[src/rtl/alu_logic_pkg.sv]
// ----------------------------------------------------------------------------
// alu_logic_pkg
// Shared definitions for the bitwise logic unit:
//   - alu_op_e : 3-bit operation select encoding
//   - CNT_W    : width of the completed-transfer counter
// ----------------------------------------------------------------------------
package alu_logic_pkg;

    localparam int unsigned CNT_W = 16;

    typedef enum logic [2:0] {
        OP_AND    = 3'd0,
        OP_OR     = 3'd1,
        OP_XOR    = 3'd2,
        OP_NAND   = 3'd3,
        OP_NOR    = 3'd4,
        OP_XNOR   = 3'd5,
        OP_ANDN   = 3'd6,   // a & ~b
        OP_PASS_A = 3'd7
    } alu_op_e;

endpackage : alu_logic_pkg

[src/rtl/alu_logic_fifo.sv]
// ----------------------------------------------------------------------------
// alu_logic_fifo
// Result buffer: DEPTH-entry FIFO (DEPTH a power of two) with pointers that
// wrap modulo DEPTH and a synchronous flush.
// Ports:
//   clk, rst_n  : clock, asynchronous active-low reset
//   flush       : discard all entries at the next edge (overrides push/pop)
//   push, wdata : write one entry (caller guarantees !full)
//   pop         : remove the head entry (caller guarantees !empty)
//   rdata       : head entry
//   full, empty : occupancy == DEPTH / occupancy == 0
// ----------------------------------------------------------------------------
module alu_logic_fifo #(
    parameter int unsigned DW    = 35,
    parameter int unsigned DEPTH = 2
) (
    input  logic          clk,
    input  logic          rst_n,
    input  logic          flush,
    input  logic          push,
    input  logic          pop,
    input  logic [DW-1:0] wdata,
    output logic [DW-1:0] rdata,
    output logic          full,
    output logic          empty
);

    localparam int unsigned AW = (DEPTH > 1) ? $clog2(DEPTH) : 1;
    localparam int unsigned CW = $clog2(DEPTH + 1);

    logic [DW-1:0] r_mem [DEPTH];
    logic [AW-1:0] r_wptr;
    logic [AW-1:0] r_rptr;
    logic [CW-1:0] r_count;

    // Storage is not reset: entries are only visible while r_count says so.
    always_ff @(posedge clk) begin
        if (push) begin
            r_mem[r_wptr] <= wdata;
        end
    end

    always_ff @(posedge clk or negedge rst_n) begin
        if (!rst_n) begin
            r_wptr  <= '0;
            r_rptr  <= '0;
            r_count <= '0;
        end else if (flush) begin
            r_wptr  <= '0;
            r_rptr  <= '0;
            r_count <= '0;
        end else begin
            // Power-of-two DEPTH: natural overflow of AW bits is the modulo wrap.
            if (push) begin
                r_wptr <= r_wptr + AW'(1);
            end
            if (pop) begin
                r_rptr <= r_rptr + AW'(1);
            end
            case ({push, pop})
                2'b10:   r_count <= r_count + CW'(1);
                2'b01:   r_count <= r_count - CW'(1);
                default: r_count <= r_count;
            endcase
        end
    end

    assign rdata = r_mem[r_rptr];
    assign full  = (r_count == CW'(DEPTH));
    assign empty = (r_count == '0);

endmodule : alu_logic_fifo

[src/rtl/alu_logic_unit.sv]
// ----------------------------------------------------------------------------
// alu_logic_unit
// Bitwise logic unit with valid/ready handshakes on both sides. Each accepted
// beat computes op(a, b) plus zero/ones/parity flags and stores them in a
// DEPTH-entry result FIFO; the head entry is presented on the output side.
// Ports:
//   clk, rst_n            : clock, asynchronous active-low reset
//   flush                 : synchronous discard of all buffered results
//   in_valid / in_ready   : input handshake (op, a, b sampled on accept)
//   op [2:0]              : operation select (see alu_op_e)
//   a, b [WIDTH-1:0]      : operands
//   out_valid / out_ready : output handshake
//   result [WIDTH-1:0]    : head result (0 when !out_valid)
//   zero, ones, parity    : head result flags (0 when !out_valid)
//   xfer_count [15:0]     : completed output transfers, wraps at 0xFFFF
// ----------------------------------------------------------------------------
module alu_logic_unit
    import alu_logic_pkg::*;
#(
    parameter int unsigned WIDTH = 32,
    parameter int unsigned DEPTH = 2
) (
    input  logic             clk,
    input  logic             rst_n,
    input  logic             flush,
    input  logic             in_valid,
    output logic             in_ready,
    input  logic [2:0]       op,
    input  logic [WIDTH-1:0] a,
    input  logic [WIDTH-1:0] b,
    output logic             out_valid,
    input  logic             out_ready,
    output logic [WIDTH-1:0] result,
    output logic             zero,
    output logic             ones,
    output logic             parity,
    output logic [CNT_W-1:0] xfer_count
);

    // Entry layout: {parity, ones, zero, result}
    localparam int unsigned DW = WIDTH + 3;

    logic [WIDTH-1:0] w_res;
    logic             w_zero;
    logic             w_ones;
    logic             w_parity;
    logic [DW-1:0]    w_wdata;
    logic [DW-1:0]    w_rdata;
    logic             w_full;
    logic             w_empty;
    logic             w_push;
    logic             w_pop;
    logic [CNT_W-1:0] r_xfer_count;

    always_comb begin
        w_res = '0;
        unique case (alu_op_e'(op))
            OP_AND:    w_res = a & b;
            OP_OR:     w_res = a | b;
            OP_XOR:    w_res = a ^ b;
            OP_NAND:   w_res = ~(a & b);
            OP_NOR:    w_res = ~(a | b);
            OP_XNOR:   w_res = ~(a ^ b);
            OP_ANDN:   w_res = a & ~b;
            OP_PASS_A: w_res = a;
        endcase
    end

    assign w_zero   = (w_res == '0);
    assign w_ones   = &w_res;
    assign w_parity = ^w_res;
    assign w_wdata  = {w_parity, w_ones, w_zero, w_res};

    // rst_n gates in_ready so it reads 0 throughout reset, not just after it.
    // Full is judged on start-of-cycle occupancy; a concurrent pop does not help.
    assign in_ready  = rst_n && !w_full && !flush;
    assign out_valid = !w_empty;
    assign w_push    = in_valid && in_ready;
    assign w_pop     = out_valid && out_ready;

    alu_logic_fifo #(
        .DW    (DW),
        .DEPTH (DEPTH)
    ) u_fifo (
        .clk   (clk),
        .rst_n (rst_n),
        .flush (flush),
        .push  (w_push),
        .pop   (w_pop),
        .wdata (w_wdata),
        .rdata (w_rdata),
        .full  (w_full),
        .empty (w_empty)
    );

    // A pop coinciding with flush is discarded along with the data, so it
    // does not count as a completed transfer.
    always_ff @(posedge clk or negedge rst_n) begin
        if (!rst_n) begin
            r_xfer_count <= '0;
        end else if (w_pop && !flush) begin
            r_xfer_count <= r_xfer_count + CNT_W'(1);
        end
    end

    assign result     = out_valid ? w_rdata[WIDTH-1:0] : '0;
    assign zero       = out_valid && w_rdata[WIDTH];
    assign ones       = out_valid && w_rdata[WIDTH+1];
    assign parity     = out_valid && w_rdata[WIDTH+2];
    assign xfer_count = r_xfer_count;

endmodule : alu_logic_unit

[config.mk]
export PLATFORM = asap7
export DESIGN_NAME = alu_logic_unit
export DESIGN_NICKNAME = d
export VERILOG_FILES = /design/src/rtl/alu_logic_pkg.sv /design/src/rtl/alu_logic_fifo.sv /design/src/rtl/alu_logic_unit.sv
export SDC_FILE = /design/constraint.sdc
export NUM_CORES = 1
export LEC_CHECK = 0
export BUFFER_PORTS_ARGS = -buffer_cell BUFx2_ASAP7_75t_R
export CAP_MARGIN = 0
export CORE_AREA = 1 1 20.6 11.1
export CORNER = BC
export DETAILED_ROUTE_END_ITERATION = 8
export DIE_AREA = 0 0 21.6 12.1
export PLACE_DENSITY = 0.82
export SYNTH_ARGS = -nofsm -noshare
export SYNTH_HDL_FRONTEND = slang
export SYNTH_SLANG_ARGS = --single-unit
[constraint.sdc]
# times in ps, capacitances in fF
create_clock -name clk -period 450 [get_ports clk]
set_clock_uncertainty 10 [all_clocks]
set_input_delay 45 -clock clk [delete_from_list [all_inputs] [get_ports clk]]
set_output_delay 45 -clock clk [all_outputs]
set_load 1 [all_outputs]
==> results.py <==
metrics = {
    "yosys": {
        "syn-cell-area_um2": 104.2,
        "synth.distinct_cells": 30,
        "ys_ff_latch": 90,
        "syn_inst": 945,
        "ys_warn_count": 1,
        "yosysSeqAreaShare": 0.2686,
        "postSynthAreaPerCell_um2": 0.1103,
    },
    "cts": {
        "cts_htree_levels": 3,
        "clock-sinks": 90,
        "clock_latency_ps": 49,
        "clk_path_buf_depth": 2,
        "cts_setup_buffers": 0,
        "numCtsBuffers": 9,
        "clk_pin_slew_ps": 20,
        "cts_tree": "done",
        "clockRootBuffer": "BUFx4",
    },
    "worst_setup_path": {
        "r2r_end": "xfer_count[15]",
        "arrival_ps": 369,
        "crit_slowest_cell": "DFFASRHQNx1",
        "cp_cell_sequence": "NAND2x2 -> NAND2x2 -> OR4x1 -> OR4x1 -> OR4x1 -> OR4x1 -> OR3x1 -> OR2x2 -> NOR2x1 -> XNOR2x1",
        "crit_family": "simple AND/OR/NAND/NOR gates",
        "reg2regPathDepth": 10,
        "slowest_delay_ps": 58,
        "critPathLaunchType": "register",
        "path_common_cell": "OR4x1",
        "worstSetupPathType": "register to register",
        "cp_max_fo": 5,
        "worst-path-buf-inv": 0,
        "required_ps": 476,
        "rrSetupSlack_ps": 107,
        "r2r_start": "u_fifo.r_count[0]",
        "critPathCaptureType": "register",
    },
    "pwr": {
        "power.density_mw_per_mm2": 9998,
        "internal-power_mw": 0.7662,
        "power.share.clock": 0.170,
        "p_sw_mw": 0.3771,
        "p_leak_nw": 74.26,
        "p_comb_frac": 0.432,
        "ir_worst_vdd_v": 0.003331,
        "power.share.switching": 0.3298,
        "p_seq_frac": 0.398,
    },
    "timing": {
        "min_period_over_period": 0.7623,
        "slew_viol_final": 0,
        "post-route-min-period_ps": 343.0,
        "hold_viol": 0,
        "finalSetupTns_ps": 0,
        "fmax_ghz": 2.915,
        "setup_viol": 0,
        "grt_setup_unrepaired": "no",
        "timing.slew.headroom": 0.4361,
        "worstMarginPinSlew_ps": 180.5,
        "worst_slack_ps": 107.0,
    },
    "placed_design": {
        "dp_cells": 1105,
        "gp_congestion": 0.5688,
        "dpl.hpwl_mm": 1.674,
        "dp_slack_ps": 65.01,
        "io_buffers": 124,
    },
    "grt": {
        "track_usage": 0.1035,
        "grt_pass1_wl_mm": 3.549,
        "grt_max_degree": 55,
        "grt-ovfl-total": 0,
        "grt_pass1_vias": 7225,
    },
    "finish": {
        "final-seq-area_um2": 27.99,
        "fillers": 1099,
        "drive_above_1_share": 0.3884,
        "syn_to_final_growth_pct": 9.739,
        "n_antenna_cell": 0,
        "fin_cells": 1122,
        "final_common_cell": "AO21x1",
        "nets": 1115,
        "finish.utilization": 0.5856,
        "multi_input_area_um2": 65.90,
        "final_cell_mix": "AO21x1 (162), BUFx2 (125), INVx1 (120), NAND2x1 (71), AND2x2 (71)",
    },
    "detailed_routing": {
        "wl_m2_um": 975,
        "wl_m4_um": 309,
        "wl_mm": 2.259,
        "initialDrtViolationCount": 184,
        "firstDrtPassIters": 4,
        "wire_per_inst_um": 2.013,
        "drtAntennaViolNets": 0,
        "viasPerCell": 7.389,
        "vias": 8291,
        "route.detailed.drc": 0,
        "dr_wl_m3_um": 926,
    },
    "floorplanning": {
        "rows": 37,
        "core_area_um2": 195.3,
        "die_w_um": 21.60,
        "ios": 125,
        "die_area_um2": 261.4,
        "start_util": 0.5336,
        "dieHeight_um": 12.10,
    },
    "outcome": {
        "outcome": "finished clean",
    },
    "flow_run": {
        "max_cap_violations": 0,
    },
    "hold_path": {
        "min_path_type": "input port to async pin",
    },
}
[stage by stage]
| stage | hold slack, ps | cell area, um2 | power [mW] |
|---|---|---|---|
| 2_1_floorplan | 18.10 | 105.0 | 0.8767 |
| 3_3_place_gp | 29.49 | 112.4 | 0.9536 |
| 3_5_place_dp | 29.90 | 112.4 | 0.9574 |
| 4_1_cts | 3.801 | 114.4 | 1.143 |
| 5_1_grt | 4.029 | 114.4 | 1.178 |
| 6_report | 2.945 | 114.4 | 1.143 |
[worst max-delay path by stage]
| stage | start | end | slack (ps) | cells past startpoint |
|---|---|---|---|---|
| 2_1_floorplan | u_fifo.r_count[0] | xfer_count[15] | 118 | 10 |
| 3_3_place_gp | op[1] | u_fifo.r_mem[1][32] | 69 | 11 |
| 3_5_place_dp | op[1] | u_fifo.r_mem[1][32] | 65 | 11 |
| 4_1_cts | u_fifo.r_count[0] | xfer_count[15] | 108 | 10 |
| 5_1_grt | u_fifo.r_count[0] | xfer_count[15] | 101 | 10 |
| 6_report | u_fifo.r_count[0] | xfer_count[15] | 107 | 10 |
[cell families after synthesis]
group,Yosys count,share of synthesized area
adder cells (fa/ha/maj),1,0.001259
other,1,0.0004198
buffers and inverters,188,0.09864
AO/OA/AOI/OAI,303,0.2894
XOR/XNOR,46,0.07150
flip-flops,90,0.2686
AND/OR/NAND/NOR,316,0.2702
[registers in the layout (all words and copies together), names as in the netlist]
signal	cells
u_fifo.r_count	2
u_fifo.r_mem	70
u_fifo.r_rptr	1
u_fifo.r_wptr	1
xfer_count	16
[power by group through the flow]
| stage | logic (mW) | clock network [mW] | registers (mW) |
|---|---|---|---|
| 2_1_floorplan | 0.417 | 0 | 0.460 |
| 3_3_place_gp | 0.488 | 0 | 0.466 |
| 3_5_place_dp | 0.491 | 0 | 0.466 |
| 4_1_cts | 0.493 | 0.195 | 0.455 |
| 5_1_grt | 0.516 | 0.204 | 0.458 |
| 6_report | 0.494 | 0.194 | 0.455 |
[final cells by class]
cell class | instances | share of cell area
clock buffer | 12 | 0.01262
clock inverter | 4 | 0.003443
tie | 20 | 0.007650
multi-input combinational | 666 | 0.5763
timing repair buffer | 135 | 0.08989
sequential | 90 | 0.2448
tap | 74 | 0.01887
inverter | 121 | 0.04641
[what timing repair did]
action / CTS / global route
resized for setup: 0 / 0
hold buffers: 1 / 0
hold endpoints to repair: 20 / 0
[cells in the mapped netlist, drive strengths merged]
library cell  count  share of area
DFFASRHQN        20          0.073
OR2              35          0.029
OR5               2         0.0022
AO21            164           0.14
TIEHI             1        0.00042
AND4              6         0.0059
DFFHQN           70           0.20
AND2             71          0.060
OA21             34          0.033
OR4              11          0.011
AND5              3         0.0034
NAND2            73          0.062
OR3              39          0.033
MAJ               1         0.0013
XNOR2            40          0.062
OA211            67          0.075
INV             121          0.051
BUF              67          0.048
XOR2              6         0.0092
OAI21             4         0.0045
AND3             37          0.031
AOI21            33          0.037
NOR2             39          0.033
AO222             1         0.0017
[routing by layer]
metal	GRT usage	part of all wire	up-vias
M7	0	0	-
M5	0.01526	0.021	0
M4	0.04063	0.14	79
M3	0.1708	0.41	530
M6	0	0	0
M1	-	-	3317
M2	0.2841	0.43	4365
Note: power is estimated with default switching activity, not from simulation.
